--- config.mk ---
export PLATFORM = ihp-sg13g2
export DESIGN_NAME = pong_frame_renderer_flat
export DESIGN_NICKNAME = d
export VERILOG_FILES = /design/src/rtl/pong_frame_renderer_if.sv /design/src/rtl/pong_frame_renderer.sv /design/src/flat_wrapper.sv
export SDC_FILE = /design/constraint.sdc
export NUM_CORES = 1
export LEC_CHECK = 0
export BUFFER_PORTS_ARGS = -buffer_cell sg13g2_buf_2
export CAP_MARGIN = 0
export CORE_UTILIZATION = 40
export CTS_BUF_LIST = sg13g2_buf_8
export CTS_CLUSTER_DIAMETER = 80
export DETAILED_ROUTE_END_ITERATION = 12
export PLACE_DENSITY = 0.53
export SETUP_SLACK_MARGIN = 0.4
export SKIP_CTS_REPAIR_TIMING = 1
export SLEW_MARGIN = 0
export SYNTH_ARGS = -nofsm -noshare
export SYNTH_HDL_FRONTEND = slang
export SYNTH_SLANG_ARGS = --single-unit
export TNS_END_PERCENT = 1
--- constraint.sdc ---
create_clock -name clock -period 7 [get_ports clock]
set_input_delay 1.4 -clock clock [delete_from_list [all_inputs] [get_ports clock]]
set_output_delay 1.4 -clock clock [all_outputs]
set_load 0.02 [all_outputs]
--- src/rtl/pong_frame_renderer_if.sv ---
// Pixel bus between pong_frame_renderer and the LT24 driver.
//   master (renderer): drives xAddr, yAddr, pixelData, pixelWrite, frameStart;
//                      samples pixelReady
//   slave  (driver)  : samples the pixel, drives pixelReady
interface pong_frame_renderer_if;
  logic [7:0]  xAddr;
  logic [8:0]  yAddr;
  logic [15:0] pixelData;
  logic        pixelWrite;
  logic        pixelReady;
  logic        frameStart;

  modport master (
    output xAddr, yAddr, pixelData, pixelWrite, frameStart,
    input  pixelReady
  );

  modport slave (
    input  xAddr, yAddr, pixelData, pixelWrite, frameStart,
    output pixelReady
  );
endinterface

--- src/rtl/pong_frame_renderer.sv ---
// Pong frame renderer for the LT24 (240x320, RGB565).
// Runs its own raster scan, snapshots all object positions and the game state
// at the start of each frame, and renders through a 2-stage pipeline with
// pixelReady back-pressure. Also owns the START/PLAY/END game state machine.
//
// Ports:
//   clock, resetApp      clock and asynchronous active-high reset
//   playSwitch           game enable level
//   ballX/ballY          packed ball centres (8/9 bits per ball)
//   paddleX/paddleY      packed paddle centres (8/9 bits per paddle)
//   scores               packed player scores (8 bits per player)
//   pix                  pixel bus to the LT24 driver (master modport)
//   playFlag/resetFlag   live state is PLAY / START
//   winner               winning player index, valid in END
//
// Build option: define PONG_SCORE_BAR_EN to draw per-player score bars in PLAY.
//
// state    | meaning
// ST_START | game idle, screen black
// ST_PLAY  | game running, playfield rendered
// ST_END   | a player reached WIN_SCORE, winner banner shown
module pong_frame_renderer #(
  parameter int NUM_BALLS      = 2,
  parameter int NUM_PADDLES    = 2,
  parameter int BALL_SIZE      = 5,
  parameter int PADDLE_BREADTH = 5,
  parameter int PADDLE_LENGTH  = 15,
  parameter int WIN_SCORE      = 10,
  parameter int WALL_W         = 4,
  parameter int NET_Y          = 166
) (
  input  logic                     clock,
  input  logic                     resetApp,
  input  logic                     playSwitch,
  input  logic [8*NUM_BALLS-1:0]   ballX,
  input  logic [9*NUM_BALLS-1:0]   ballY,
  input  logic [8*NUM_PADDLES-1:0] paddleX,
  input  logic [9*NUM_PADDLES-1:0] paddleY,
  input  logic [8*NUM_PADDLES-1:0] scores,
  pong_frame_renderer_if.master    pix,
  output logic                     playFlag,
  output logic                     resetFlag,
  output logic [1:0]               winner
);

  localparam logic [7:0]  X_LAST      = 8'd239;
  localparam logic [8:0]  Y_LAST      = 9'd319;
  localparam logic [20:0] BALL_R2     = 21'(BALL_SIZE * BALL_SIZE);
  localparam logic [7:0]  WIN_SCORE_B = 8'(WIN_SCORE);

  typedef enum logic [1:0] {ST_START = 2'd0, ST_PLAY = 2'd1, ST_END = 2'd2} state_t;

  function automatic logic [15:0] objColour(input logic [1:0] idx);
    case (idx)
      2'd0:    objColour = 16'hF800;
      2'd1:    objColour = 16'h001F;
      2'd2:    objColour = 16'h07E0;
      default: objColour = 16'hFFE0;
    endcase
  endfunction

  // Magnitude of a signed 10-bit difference; operands are zero-extended, so
  // objects near the screen edge never wrap around.
  function automatic logic [9:0] absDiff(input logic [9:0] a, input logic [9:0] b);
    logic [9:0] d;
    d = a - b;
    absDiff = d[9] ? (10'd0 - d) : d;
  endfunction

  // ---------------- game state machine ----------------
  state_t     state, stateNext;
  logic [1:0] winnerNext;
  logic       anyWin;
  logic [1:0] winIdx;

  // Descending scan so the lowest winning index is the one left standing.
  always_comb begin
    anyWin = 1'b0;
    winIdx = 2'd0;
    for (int i = NUM_PADDLES - 1; i >= 0; i--) begin
      if (scores[8*i +: 8] >= WIN_SCORE_B) begin
        anyWin = 1'b1;
        winIdx = 2'(i);
      end
    end
  end

  always_ff @(posedge clock or posedge resetApp) begin
    if (resetApp) begin
      state  <= ST_START;
      winner <= 2'd0;
    end else begin
      state  <= stateNext;
      winner <= winnerNext;
    end
  end

  always_comb begin
    stateNext  = state;
    winnerNext = winner;
    case (state)
      ST_START: if (playSwitch) stateNext = ST_PLAY;
      ST_PLAY: begin
        if (!playSwitch) begin
          stateNext = ST_START;
        end else if (anyWin) begin
          stateNext  = ST_END;
          winnerNext = winIdx;
        end
      end
      ST_END:   if (!playSwitch) stateNext = ST_START;
      default:  stateNext = ST_START;
    endcase
  end

  always_comb begin
    playFlag  = (state == ST_PLAY);
    resetFlag = (state == ST_START);
  end

  // ---------------- S0: scan counters and frame snapshot ----------------
  logic                     advance;
  logic                     frameWrap;
  logic [7:0]               xCnt;
  logic [8:0]               yCnt;
  logic [8*NUM_BALLS-1:0]   snapBallX;
  logic [9*NUM_BALLS-1:0]   snapBallY;
  logic [8*NUM_PADDLES-1:0] snapPadX;
  logic [9*NUM_PADDLES-1:0] snapPadY;
  state_t                   snapState;
  logic [1:0]               snapWinner;

  assign advance   = pix.pixelReady | ~pix.pixelWrite;
  assign frameWrap = advance && (xCnt == X_LAST) && (yCnt == Y_LAST);

  always_ff @(posedge clock or posedge resetApp) begin
    if (resetApp) begin
      xCnt       <= 8'd0;
      yCnt       <= 9'd0;
      snapBallX  <= '0;
      snapBallY  <= '0;
      snapPadX   <= '0;
      snapPadY   <= '0;
      snapState  <= ST_START;
      snapWinner <= 2'd0;
    end else if (advance) begin
      if (xCnt == X_LAST) begin
        xCnt <= 8'd0;
        yCnt <= (yCnt == Y_LAST) ? 9'd0 : yCnt + 9'd1;
      end else begin
        xCnt <= xCnt + 8'd1;
      end
      // Latch on the step into (0,0) so the whole next frame sees one view.
      if (frameWrap) begin
        snapBallX  <= ballX;
        snapBallY  <= ballY;
        snapPadX   <= paddleX;
        snapPadY   <= paddleY;
        snapState  <= state;
        snapWinner <= winner;
      end
    end
  end

  logic [NUM_BALLS-1:0]   ballHit;
  logic [NUM_PADDLES-1:0] padHit;
  logic                   wallHit;

  always_comb begin : hitCalc
    logic [9:0]  adx, ady;
    logic [19:0] sqx, sqy;
    adx     = '0;
    ady     = '0;
    sqx     = '0;
    sqy     = '0;
    ballHit = '0;
    padHit  = '0;
    for (int i = 0; i < NUM_BALLS; i++) begin
      adx = absDiff({2'b00, xCnt}, {2'b00, snapBallX[8*i +: 8]});
      ady = absDiff({1'b0, yCnt}, {1'b0, snapBallY[9*i +: 9]});
      sqx = 20'(adx) * 20'(adx);
      sqy = 20'(ady) * 20'(ady);
      ballHit[i] = (21'(sqx) + 21'(sqy)) <= BALL_R2;
    end
    for (int i = 0; i < NUM_PADDLES; i++) begin
      adx = absDiff({2'b00, xCnt}, {2'b00, snapPadX[8*i +: 8]});
      ady = absDiff({1'b0, yCnt}, {1'b0, snapPadY[9*i +: 9]});
      padHit[i] = (adx < 10'(PADDLE_BREADTH)) && (ady < 10'(PADDLE_LENGTH));
    end
    wallHit = (xCnt < 8'(WALL_W)) || ((yCnt >= 9'(NET_Y)) && (yCnt <= 9'(NET_Y + 3)));
  end

`ifdef PONG_SCORE_BAR_EN
  logic [8*NUM_PADDLES-1:0] snapScores;
  logic [NUM_PADDLES-1:0]   barHit;
  logic [NUM_PADDLES-1:0]   s1Bar;

  always_ff @(posedge clock or posedge resetApp) begin
    if (resetApp)       snapScores <= '0;
    else if (frameWrap) snapScores <= scores;
  end

  always_comb begin : barCalc
    logic [7:0]  sc;
    logic [10:0] barEnd;
    sc     = '0;
    barEnd = '0;
    barHit = '0;
    for (int i = 0; i < NUM_PADDLES; i++) begin
      sc     = (snapScores[8*i +: 8] > WIN_SCORE_B) ? WIN_SCORE_B : snapScores[8*i +: 8];
      barEnd = 11'(WALL_W) + {1'b0, sc, 2'b00};
      barHit[i] = (yCnt >= 9'(4 + 8*i)) && (yCnt <= 9'(7 + 8*i)) &&
                  (xCnt >= 8'(WALL_W)) && ({3'b000, xCnt} < barEnd);
    end
  end

  always_ff @(posedge clock or posedge resetApp) begin
    if (resetApp)     s1Bar <= '0;
    else if (advance) s1Bar <= barHit;
  end
`endif

  // ---------------- S1: registered hit flags ----------------
  logic                   s1Valid;
  logic [7:0]             s1X;
  logic [8:0]             s1Y;
  state_t                 s1State;
  logic [1:0]             s1Winner;
  logic                   s1Wall;
  logic [NUM_BALLS-1:0]   s1Ball;
  logic [NUM_PADDLES-1:0] s1Pad;

  always_ff @(posedge clock or posedge resetApp) begin
    if (resetApp) begin
      s1Valid  <= 1'b0;
      s1X      <= 8'd0;
      s1Y      <= 9'd0;
      s1State  <= ST_START;
      s1Winner <= 2'd0;
      s1Wall   <= 1'b0;
      s1Ball   <= '0;
      s1Pad    <= '0;
    end else if (advance) begin
      s1Valid  <= 1'b1;
      s1X      <= xCnt;
      s1Y      <= yCnt;
      s1State  <= snapState;
      s1Winner <= snapWinner;
      s1Wall   <= wallHit;
      s1Ball   <= ballHit;
      s1Pad    <= padHit;
    end
  end

  // ---------------- S2: priority resolve ----------------
  // Layers are painted lowest priority first; later assignments override.
  logic [15:0] pixelNext;

  always_comb begin
    pixelNext = 16'h0000;
    case (s1State)
      ST_PLAY: begin
        pixelNext = 16'hFFFF;
        for (int i = NUM_BALLS - 1; i >= 0; i--)
          if (s1Ball[i]) pixelNext = objColour(2'(i));
        for (int i = NUM_PADDLES - 1; i >= 0; i--)
          if (s1Pad[i]) pixelNext = objColour(2'(i));
`ifdef PONG_SCORE_BAR_EN
        for (int i = NUM_PADDLES - 1; i >= 0; i--)
          if (s1Bar[i]) pixelNext = objColour(2'(i));
`endif
        if (s1Wall) pixelNext = 16'h39E7;
      end
      ST_END: begin
        pixelNext = ((s1Y >= 9'd140) && (s1Y <= 9'd179)) ? objColour(s1Winner) : 16'hFFFF;
      end
      default: pixelNext = 16'h0000;
    endcase
  end

  always_ff @(posedge clock or posedge resetApp) begin
    if (resetApp) begin
      pix.pixelWrite <= 1'b0;
      pix.xAddr      <= 8'd0;
      pix.yAddr      <= 9'd0;
      pix.pixelData  <= 16'h0000;
    end else if (advance) begin
      pix.pixelWrite <= s1Valid;
      pix.xAddr      <= s1X;
      pix.yAddr      <= s1Y;
      pix.pixelData  <= pixelNext;
    end
  end

  assign pix.frameStart = pix.pixelWrite & pix.pixelReady &
                          (pix.xAddr == 8'd0) & (pix.yAddr == 9'd0);

endmodule

--- src/flat_wrapper.sv ---
// flat-port wrapper written by rule: the top's interface ports become plain ports
module pong_frame_renderer_flat 
#(
  parameter int NUM_BALLS      = 2,
  parameter int NUM_PADDLES    = 2,
  parameter int BALL_SIZE      = 5,
  parameter int PADDLE_BREADTH = 5,
  parameter int PADDLE_LENGTH  = 15,
  parameter int WIN_SCORE      = 10,
  parameter int WALL_W         = 4,
  parameter int NET_Y          = 166
)
  (clock, resetApp, playSwitch, ballX, ballY, paddleX, paddleY, scores, playFlag, resetFlag, winner, pix_xAddr, pix_yAddr, pix_pixelData, pix_pixelWrite, pix_frameStart, pix_pixelReady);
  pong_frame_renderer_if pix_i ();
  input  logic clock;
  input  logic resetApp;
  input  logic playSwitch;
  input  logic [8*NUM_BALLS-1:0] ballX;
  input  logic [9*NUM_BALLS-1:0] ballY;
  input  logic [8*NUM_PADDLES-1:0] paddleX;
  input  logic [9*NUM_PADDLES-1:0] paddleY;
  input  logic [8*NUM_PADDLES-1:0] scores;
  output logic playFlag;
  output logic resetFlag;
  output logic [1:0] winner;
  output wire logic [$bits(pix_i.xAddr)-1:0] pix_xAddr;
  output wire logic [$bits(pix_i.yAddr)-1:0] pix_yAddr;
  output wire logic [$bits(pix_i.pixelData)-1:0] pix_pixelData;
  output wire logic [$bits(pix_i.pixelWrite)-1:0] pix_pixelWrite;
  output wire logic [$bits(pix_i.frameStart)-1:0] pix_frameStart;
  input wire logic [$bits(pix_i.pixelReady)-1:0] pix_pixelReady;
  assign pix_xAddr = pix_i.xAddr;
  assign pix_yAddr = pix_i.yAddr;
  assign pix_pixelData = pix_i.pixelData;
  assign pix_pixelWrite = pix_i.pixelWrite;
  assign pix_frameStart = pix_i.frameStart;
  assign pix_i.pixelReady = pix_pixelReady;
  pong_frame_renderer #(.NUM_BALLS(NUM_BALLS), .NUM_PADDLES(NUM_PADDLES), .BALL_SIZE(BALL_SIZE), .PADDLE_BREADTH(PADDLE_BREADTH), .PADDLE_LENGTH(PADDLE_LENGTH), .WIN_SCORE(WIN_SCORE), .WALL_W(WALL_W), .NET_Y(NET_Y)) u_core (.clock(clock), .resetApp(resetApp), .playSwitch(playSwitch), .ballX(ballX), .ballY(ballY), .paddleX(paddleX), .paddleY(paddleY), .scores(scores), .pix(pix_i), .playFlag(playFlag), .resetFlag(resetFlag), .winner(winner));
endmodule
==> results of run 1 <==
through the flow:
stage                     cell area (um2)  worst slack [ns]  hold slack, ns  instances   util
final                               45100             0.820           0.276       3897  0.394
after global routing                45100             0.195           0.286       3895  0.394
after CTS                           45100             0.892           0.278       3893  0.394
after detailed placement            43900             0.927           0.272       3831  0.383
after global placement              43900             0.957           0.270       3831  0.383
after floorplan                     46400              2.57           0.261       4056      -
synth_stat cells, types with 6 or more instances:
cell,count,area [um2]
sg13g2_o21ai_1,385,3490
sg13g2_buf_8,27,637
sg13g2_nand2b_1,91,826
sg13g2_a21oi_1,290,2630
sg13g2_nand4_1,77,838
sg13g2_or4_1,16,232
sg13g2_buf_2,139,1260
sg13g2_mux2_1,140,2540
sg13g2_buf_4,66,958
sg13g2_nand3_1,179,1620
sg13g2_a221oi_1,118,1710
sg13g2_buf_1,356,2580
sg13g2_and4_1,20,290
sg13g2_xor2_1,96,1390
sg13g2_or3_1,31,394
sg13g2_nand2_1,401,2910
sg13g2_nor2_1,384,2790
sg13g2_dfrbpq_1,141,6910
sg13g2_or2_1,57,517
sg13g2_a21o_1,94,1190
sg13g2_a21oi_2,9,131
sg13g2_nor4_2,6,131
sg13g2_and3_1,37,470
sg13g2_nor3_1,133,1210
sg13g2_nor4_1,69,751
sg13g2_inv_1,79,430
sg13g2_nand3b_1,27,343
sg13g2_nor2b_1,83,753
sg13g2_a22oi_1,87,944
sg13g2_xnor2_1,303,4400
sg13g2_and2_1,88,798
cell type report:
type                            instances  area [um2]
Fill cell                            7696       69400
Multi-Input combinational cell       3244       33600
Sequential cell                       141        6910
Timing Repair Buffer                  365        2900
Clock buffer                           49        1160
Inverter                               82         455
Clock inverter                         13        70.8
Antenna cell                            2        10.9
Tie cell                                1        7.26
state kept, by name, summed over array words and instances (netlist names), 6 cells and up:
register / cells
u_core.snapBallY: 18
u_core.snapPadY: 18
u_core.snapBallX: 16
u_core.snapPadX: 16
u_core.pix.yAddr: 9
u_core.s1Y: 9
u_core.yCnt: 9
u_core.pix.xAddr: 8
u_core.s1X: 8
u_core.xCnt: 8
u_core.pix.pixelData: 6
worst paths after layout:
kind	slack, ns	start	to	depth (start not counted)
setup reg to reg	0.82	u_core.snapBallY[9]	u_core.s1Ball[1]	29
setup / recovery	0.82	u_core.snapBallY[9]	u_core.s1Ball[1]	29
hold / removal	0.28	u_core.s1Valid	u_core.s1Valid	1
min in group asynchronous	1.41	resetApp	u_core.snapPadY[4]	2
max in group asynchronous	4.24	resetApp	u_core.snapBallX[2]	7
hold reg to reg	0.28	u_core.s1Valid	u_core.s1Valid	1
cells by family after synthesis:
family	synth area share
AND/OR/NAND/NOR	0.327
AO/OA/AOI/OAI	0.218
XOR/XNOR	0.125
other	0.000156
buffers and inverters	0.127
multiplexers	0.0547
flip-flops	0.149
layer usage:
layer,share of wire,up-vias
Metal5,0.00083,-
Metal4,0.034,14
Metal3,0.46,602
Metal2,0.50,12460
Metal1,-,13642
worst max-delay path, delay by kind of cell (launching register included):
family	cells	cell delay, ns
simple gates	9	1.66
buf+inv	3	0.58
mux	2	0.43
compound gates	9	1.70
xor+xnor	6	1.34
flops	1	0.32
==> results.txt, run 1 <==
- Vias in the first global route: 26026
- Global-route wire length before repair: 173 mm
- The number of antenna violations at the first check in global routing came to 0.
* Routed wire length: 113 mm
* Synthesized netlist net count: 4144
- The later pin in the worst-skew pair is clocked with a latency of 0.34 ns.
- The critical path is of the reg -> reg type.
- The flow ran to the end, but the final reports show violations.
- Routed length on Metal3: 52.3 mm
* CP max FO: 8
* CP max-delay cell: sg13g2_a221oi_1
- In this run the tool buffered the top-level ports with 123 buffer cells.
* Worst path max stage delay: 0.39 ns
* Average cell area after synthesis: 11.4 um2
* Clock Tree Buf Depth: 3
* Drt first-iter violations: 1580
- Cell with the most instances on the worst path: sg13g2_xnor2_1
- The initial utilization of the core area, before any placement, comes to 0.406.
- Arrival time worst endpoint: 6.37 ns
* Commonest non-fill, non-tap cells in the layout: sg13g2_nand2_1, sg13g2_o21ai_1, sg13g2_nor2_1
- Number of cell rows: 89
- Depth of the CTS H-tree: 5
- Actual slew at the worst max-slew pin: 0.662 ns
- In this run the cell area of the synthesized design comes to 46400 um2.
- Metal4 routed WL: 3.87 mm
* GR Metal4 Demand/Resource: 0.00178
- TritonCTS built the clock tree.
- Of the available clock period, the critical path in the final layout requires 0.883.
- For this run, the post-layout net count is 3972.
- Die Wd: 376 um
- Synthesis instantiated 41 different standard cells from the library.
- The count of final hold-check violations came to 0.
- Fraction of final layout cells sized beyond drive strength 1: 0.0562
* Drt via density: 6.86
* Sum of negative setup slack: 0 ns
* Portion of the post-synthesis area used by sequential elements: 0.149
* Most heavily used metal layer in global routing: Metal2
* Nature of the critical path startpoint: register
- Area grow syn2layout: -2.81%
* Total number of vias: 26718
- Final weighted congestion in routability-driven placement: 0.507
- Minimum clock period after layout: 6.18 ns
* Number of warnings issued by yosys: 1
* Required @ worst endpoint: 7.19 ns
- The number of max-fanout violations in the final report was 1.
* Vertical die dimension: 376 um
* Maximum number of pins on one net before global-route repair: 17
- Unrepaired setup endpoints after global routing: true
- After detailed routing, the average wire length per cell comes to 28.9 um.
- Clock root buffer master: sg13g2_buf_8
* GRT Overall Usage: 0.101
- For this run, design rule violations remaining after detail routing come to 0.
* Failing checks: max-fanout violations
- The synthesized design contains 141 register bits.
* Setup clock skew after layout: 0.0225 ns
- Area of the die: 141000 um2
- Antenna viol nets, final: 0
* Number of I/O pins: 127
- For this block, wires on Metal2 add up to 56.4 mm.
- Tapcell count: 0
- In the global route stage, Metal3 resource usage came out at 0.171.
* Core region area: 114000 um2
- For this run, the detailed router's first-pass iteration total came to 7.
* Setup Viol. Count Final: 0
- After clock tree synthesis, the clock-pin slew on the worst setup and hold paths is 0.03 ns.
- Most common cell after layout, fill and taps aside: sg13g2_nand2_1
- The cell count after synthesis came out at 4056.
- Detailed placement ended at an HPWL of 92.9 mm.
- The worst hold path belongs to the class reg -> reg.
* Sinks on the clock net: 141
- Reported max-cap violation count: 0
* Highest Clock Rate: 162 MHz
* Total congestion overflow after global routing: 0
- Top FF cell, synth: sg13g2_dfrbpq_1
- Clock tree synthesis inserted a total of 49 buffers.
* Metal2 track demand over resource: 0.237
* Kind of end point of the critical path: register
* Max-Slew Margin vs Limit: 0.736
* Final max-slew violation count: 0
Power of run 1 is left out: the tool's default activity adds up to more than one toggle a clock period on the data nets, which glitch-free logic cannot reach.
==> run 2, diff against run 1 <==
==> constraint.sdc (replaced) <==
create_clock -name clock -period 7 [get_ports clock]
set_input_delay 1.05 -clock clock [delete_from_list [all_inputs] [get_ports clock]]
set_output_delay 1.05 -clock clock [all_outputs]
set_load 0.02 [all_outputs]
==> run 2 against run 1 <==
  * The flow still finishes with violations (max-fanout violations)
  * Clock skew down 0.00077 ns
  * Non-clock buffer count is 9 higher
  * First-iteration DRC count decreased by 4.6%
  * Final cell count rose by 0.18%
  * Highest routed layer unchanged
  * Hold slack gained 0.0029 ns
  * Via count barely moved
==> results.txt, run 2 (synthesized netlist as in run 1, its figures left out) <==
- Across the run, the number of max-cap violations was 0.
- After detailed routing, the Metal4 layer carries 4.47 mm of wire.
* Sinks on the clock net: 141
* Unrepaired setup endpoints after global routing: true
* Actual slew at the worst max-slew pin: 0.998 ns
* Most common cell after layout, fill and taps aside: sg13g2_nand2_1
* Hold Crit Depth: 1
* Required @ worst endpoint: 7.19 ns
* Sum of negative setup slack: 0 ns
* Arrival time worst endpoint: 6.27 ns
- Detailed-routing wirelength on Metal2: 56.0 mm
- Register-to-Register Path Depth: 27
- The run finished, with violations left.
- # port buffers: 123
- The root buffer cell chosen for the clock tree is sg13g2_buf_8.
* Drt via density: 6.84
- Number of max-fanout violations in the final report: 1
- In this run the most critical hold path is launched from u_core.s1Valid.
* Depth of the CTS H-tree: 5
- Clock-pin slew was measured on the worst setup and hold paths at 0.03 ns.
- Drt first-iter violations: 1508
- Final antenna diode count: 0
* Failing checks: max-fanout violations
- The number of global-route vias before repair was 26200.
- The wire-length estimate of the detail-placed layout is 93.0 mm.
- The count of final hold-check violations is 0.
* Clock Tree Buf Depth: 3
* Minimum clock period after layout: 6.08 ns
- Vertical die dimension: 376 um
* Total congestion overflow after global routing: 0
- Post-DR wirelength/cell: 28.8 um
- TritonCTS built the clock tree.
- The first global-routing pass estimated 172 mm of wire.
- From left edge to right edge, the die measures 376 um.
* Kind of end point of the critical path: register
- Worst hold path type: reg -> reg
* Fraction of final layout cells sized beyond drive strength 1: 0.0558
- WHS: 0.279 ns
- Routed wire length: 112 mm
- The core region is 114000 um2.
* Max-Slew Margin vs Limit: 0.602
- Row generation in the floorplan step produced 89 rows.
- The detail route stage leaves a number of antenna-violating nets equal to 0.
- Worst Hold End: u_core.s1Valid
* Area grow syn2layout: -2.68%
- Detailed routing inserted a total of 26711 vias.
* Initial standard-cell utilization of the core: 0.406
- Number of buffers added by the clock tree synthesis step: 49
- GRT Overall Usage: 0.100
- Clock latency on the worst-skew pair: 0.34 ns
- Timing analysis after detailed placement gives a worst setup slack of 0.877 ns.
- At the end of routability-driven placement, the weighted congestion stood at 0.503.
- Number of optimization iterations in the first detailed-route pass: 5
- Top flop regs: u_core.snapBallY: 18 flops, u_core.snapPadY: 18 flops
- Maximum number of pins on one net before global-route repair: 17
- By startpoint and endpoint, the worst setup path is classified as reg -> reg.
* Tapcell count: 0
- The worst register-to-register path ends at u_core.s1Ball[1].
* Number of I/O pins: 127
- Dividing the final minimum period by the clock period gives 0.869.
- # DRC: 0
- The worst path meets setup with 0.918 ns of slack.
* # nets final: 3981
- Worst reg2reg path startpoint: u_core.xCnt[3]
* Area of the die: 141000 um2
- STA classifies the critical path startpoint as a register.
- Setup violations remaining at the end of the flow were counted as 0.
* Commonest non-fill, non-tap cells in the layout: sg13g2_nand2_1, sg13g2_o21ai_1, sg13g2_nor2_1
* Antenna violations before repair: 0
- Setup slack on the worst reg-to-reg path comes out at 0.92 ns.
* CP max FO: 8
- The number of max-slew violations in the final report came to 0.
- The routed design uses 51.7 mm of Metal3 wire.
- Setup clock skew after layout: 0.0217 ns
- Highest Clock Rate: 164 MHz
==> run 2: changes by cell type in the layout (fill, tap and decap cells not counted) <==
cell and change:
sg13g2_antennanp -2, sg13g2_buf_1 +10, sg13g2_buf_2 -2, sg13g2_buf_4 +1
==> run 2: through the flow <==
stage | cell area, um2 | utilization | cells
global route | 45200 | 0.395 | 3904
floorplan | 46400 | - | 4056
global placement | 43900 | 0.383 | 3837
CTS | 45100 | 0.394 | 3899
finish | 45200 | 0.395 | 3904
detailed placement | 43900 | 0.383 | 3837
==> run 2: worst max-delay path, cell delays in order, from the launching register on <==
cell,delay (ns)
sg13g2_dfrbpq_1,0.27
sg13g2_buf_1,0.19
sg13g2_nor2b_2,0.16
sg13g2_o21ai_1,0.08
sg13g2_a221oi_1,0.39
sg13g2_and3_2,0.27
sg13g2_nor4_2,0.07
sg13g2_nor3_1,0.45
sg13g2_xnor2_1,0.38
sg13g2_and2_1,0.28
sg13g2_xnor2_1,0.10
sg13g2_nor3_1,0.42
sg13g2_xor2_1,0.30
sg13g2_xnor2_1,0.28
sg13g2_nor4_1,0.10
sg13g2_nor4_1,0.18
sg13g2_nand3_1,0.26
sg13g2_xnor2_1,0.18
sg13g2_xnor2_1,0.27
sg13g2_nand2b_2,0.08
sg13g2_a221oi_1,0.27
sg13g2_o21ai_1,0.19
sg13g2_nand3b_1,0.09
sg13g2_nand2b_2,0.05
sg13g2_o21ai_1,0.22
sg13g2_xor2_1,0.16
sg13g2_nand4_1,0.12
sg13g2_o21ai_1,0.12
==> run 2: area by class of cell <==
| class | count | area [um2] |
|---|---|---|
| Clock buffer | 49 | 1160 |
| Tie cell | 1 | 7.26 |
| Inverter | 82 | 455 |
| Clock inverter | 13 | 70.8 |
| Multi-Input combinational cell | 3244 | 33600 |
| Sequential cell | 141 | 6910 |
| Fill cell | 7681 | 69300 |
| Timing Repair Buffer | 374 | 2970 |
==> run 2: how the worst max path moves through the flow <==
stage | cells after the start | endpoint | start
floorplan | 37 | u_core.s1Ball[1] | u_core.xCnt[2]
global placement | 30 | u_core.s1Ball[1] | u_core.snapBallY[9]
detailed placement | 29 | u_core.s1Ball[0] | u_core.yCnt[1]
CTS | 30 | u_core.s1Ball[1] | u_core.snapBallY[9]
global route | 27 | u_core.s1Ball[1] | u_core.xCnt[3]
finish | 27 | u_core.s1Ball[1] | u_core.xCnt[3]
==> run 2: metal layers <==
| layer | track usage | part of all wire |
|---|---|---|
| Metal4 | 0.00223 | 0.040 |
| Metal2 | 0.235 | 0.50 |
| Metal5 | 0.000504 | 0.0019 |
| Metal3 | 0.170 | 0.46 |
Power of run 2 is left out for the same reason.
==> run 3, diff against run 2 <==
Settings changed: CORE_UTILIZATION 40 to 36, CTS_BUF_LIST sg13g2_buf_8 to unset, GPL_TIMING_DRIVEN set to 0, PLACE_DENSITY 0.53 to 0.49.
==> run 3 against run 2 <==
  * First-iteration DRC count is 30% higher
  * Highest routed layer unchanged
  * The flow still finishes with violations (max-fanout violations)
  * Largest cell class unchanged
  * Non-clock buffer count up 528
  * Count of clock-buffer cells in the layout stayed put
  * Sequential share of layout area down 1.8 points
  * Via count rose by 9.3%
  * Critical path depth rose by 10
  * Global-route usage is 1.1 points higher
  * Setup slack improved by 0.15 ns
  * Cell area increased by 13%
  * Core utilization is 0.75 points higher
  * Hold slack lost 0.0027 ns
==> results.txt, run 3 (synthesized netlist as in run 1, its figures left out) <==
- Run status: complete, but fails checks
* Failing checks: max-fanout violations
- Minimum clock period after layout: 5.93 ns
- The startpoint identified for the worst register-to-register timing path is u_core.yCnt[2].
- Number of I/O pins: 127
* Topmost layer with routed signal wires: Metal5
- Of the available clock period, the critical path in the final layout requires 0.847.
- Routed length on Metal3: 61.0 mm
- Clock slew seen by the registers of the worst setup and hold paths: 0.02 ns
- Depth of the CTS H-tree: 5
- Number of optimization iterations in the first detailed-route pass: 5
* Fraction of final layout cells sized beyond drive strength 1: 0.101
* Vertical die dimension: 394 um
- At the pin with the least slew margin, the transition time is 0.641 ns.
* Sinks on the clock net: 141
* Top flop regs: u_core.snapBallY: 18 flops, u_core.snapPadY: 18 flops
- Post-DR wirelength/cell: 30.8 um
* Drt via density: 6.59
* Setup slack after placement: 0.959 ns
* Global-route wire length before repair: 204 mm
- In this run the worst path has a maximum fanout of 8.
- Together, buffers and inverters on the worst path number 13.
- Compared with the post-synthesis result, the final layout area differs by 10.3%.
- Routed wire length: 136 mm
- Worst-case register-to-register setup slack: 1.07 ns
* Worst setup slack after layout: 1.07 ns
* Nature of the critical path startpoint: register
* Highest Clock Rate: 169 MHz
- The number of antenna violations at the first check in global routing is 1.
- Placed insts: 4370
- Max-Slew Margin vs Limit: 0.744
* Top cell family by delay on the critical path: compound AO/OA/AOI/OAI gates
- TritonCTS built the clock tree.
- Maximum number of pins on one net before global-route repair: 17
* CP max-delay cell: sg13g2_o21ai_1
- Total congestion overflow after global routing: 0
- In this run the horizontal extent of the chip is 394 um.
- Summed over all nets, the half-perimeter wirelength after detailed placement is 114 mm.
* Tapcell count: 0
- Commonest non-fill, non-tap cells in the layout: sg13g2_buf_1, sg13g2_nand2_1, sg13g2_o21ai_1
- Final max-slew violation count: 0
* Worst path max stage delay: 0.29 ns
- After the flow finishes, the layout carries non-filler instances totaling 4432.
* Area used by multi-input combinational logic: 33600 um2
* Share of the core filled with cells: 0.402
- In this run the worst hold path is classified as reg -> reg.
- Final hold violations: 0
- The number of global-route vias before repair was 28690.
- Final weighted congestion in routability-driven placement: 0.481
- Core region area: 127000 um2
- Clock tree synthesis inserted a total of 49 buffers.
* Number of gates on the worst path with buffers counted: 37
- # port buffers: 123
- Kind of end point of the critical path: register
- The floorplan step defined a die boundary enclosing 155000 um2.
- The library cell used most frequently in the layout, excluding fill and tap cells, is sg13g2_buf_1.
* Critical Path Source: u_core.yCnt[2]
- Number of max-fanout violations in the final report: 1
- The critical path ends at u_core.s1Ball[0].
- Setup Viol. Count Final: 0
- Row generation in the floorplan step produced 94 rows.
* Clock root buffer master: sg13g2_buf_16
- STA puts the critical path data arrival time at 6.04 ns.
- Drt first-iter violations: 1962
- For this configuration, the core starts out at a cell density of 0.364.
- Cell with the most instances on the worst path: sg13g2_a221oi_1
- Sum of negative setup slack: 0 ns
- In the final routing, the length of wire on Metal2 measures 68.6 mm.
* Setup clock skew after layout: 0.0176 ns
- # DRC: 0
- Required @ worst endpoint: 7.11 ns
- Start-to-end type of the worst setup path: reg -> reg
- In this run the deepest clock path goes through 3 buffers.
- The worst register-to-register path ends at u_core.s1Ball[0].
- GRT Overall Usage: 0.112
- After detailed routing, the Metal4 layer carries 6.52 mm of wire.
- Clock latency on the worst-skew pair: 0.31 ns
- The sequential cells in the finished layout cover a total of 6910 um2.
- Antenna viol nets, final: 0
- After the last flow step, the layout net total stands at 4509.
* Register-to-Register Path Depth: 37
- 0 antenna diodes ended up in the layout.
- The final route contains 29200 vias.
* Count of fill cells added during filler insertion: 8560
- The tool flagged a number of max-cap violations equal to 0.
- Setup repair after global routing left no endpoint under its margin.
## run 3: area by class of cell
| class | instances | area share |
|---|---|---|
| clock inverter | 13 | 0.00138 |
| tie | 1 | 0.000142 |
| inverter | 82 | 0.00889 |
| buffer | 588 | 0.106 |
| multi-input combinational | 3244 | 0.656 |
| timing repair buffer | 314 | 0.0488 |
| clock buffer | 49 | 0.0434 |
| sequential | 141 | 0.135 |
## run 3: per-stage QoR
| step | area [um2] | hold WS [ns] |
|---|---|---|
| 2_1_floorplan | 46400 | 0.261 |
| 3_3_place_gp | 47500 | 0.272 |
| 3_5_place_dp | 48900 | 0.266 |
| 4_1_cts | 51200 | 0.279 |
| 5_1_grt | 51200 | 0.288 |
| 6_report | 51200 | 0.276 |
## run 3: per-layer routing
metal | track usage | vias to the layer above
Metal3 | 0.182 | 784
Metal5 | 0.000595 | -
Metal1 | - | 14723
Metal2 | 0.266 | 13676
Metal4 | 0.00546 | 17
## run 3: worst min-delay path by stage
stage	depth (start not counted)	end	slack, ns	from
after floorplan	1	u_core.pix.pixelWrite	0.26	u_core.s1Valid
after global placement	1	u_core.s1Valid	0.27	u_core.s1Valid
after detailed placement	1	u_core.pix.pixelWrite	0.27	u_core.s1Valid
after CTS	1	u_core.pix.pixelWrite	0.28	u_core.s1Valid
after global routing	1	u_core.s1Valid	0.29	u_core.s1Valid
final	1	u_core.s1Valid	0.28	u_core.s1Valid
Power of run 3 is left out for the same reason.
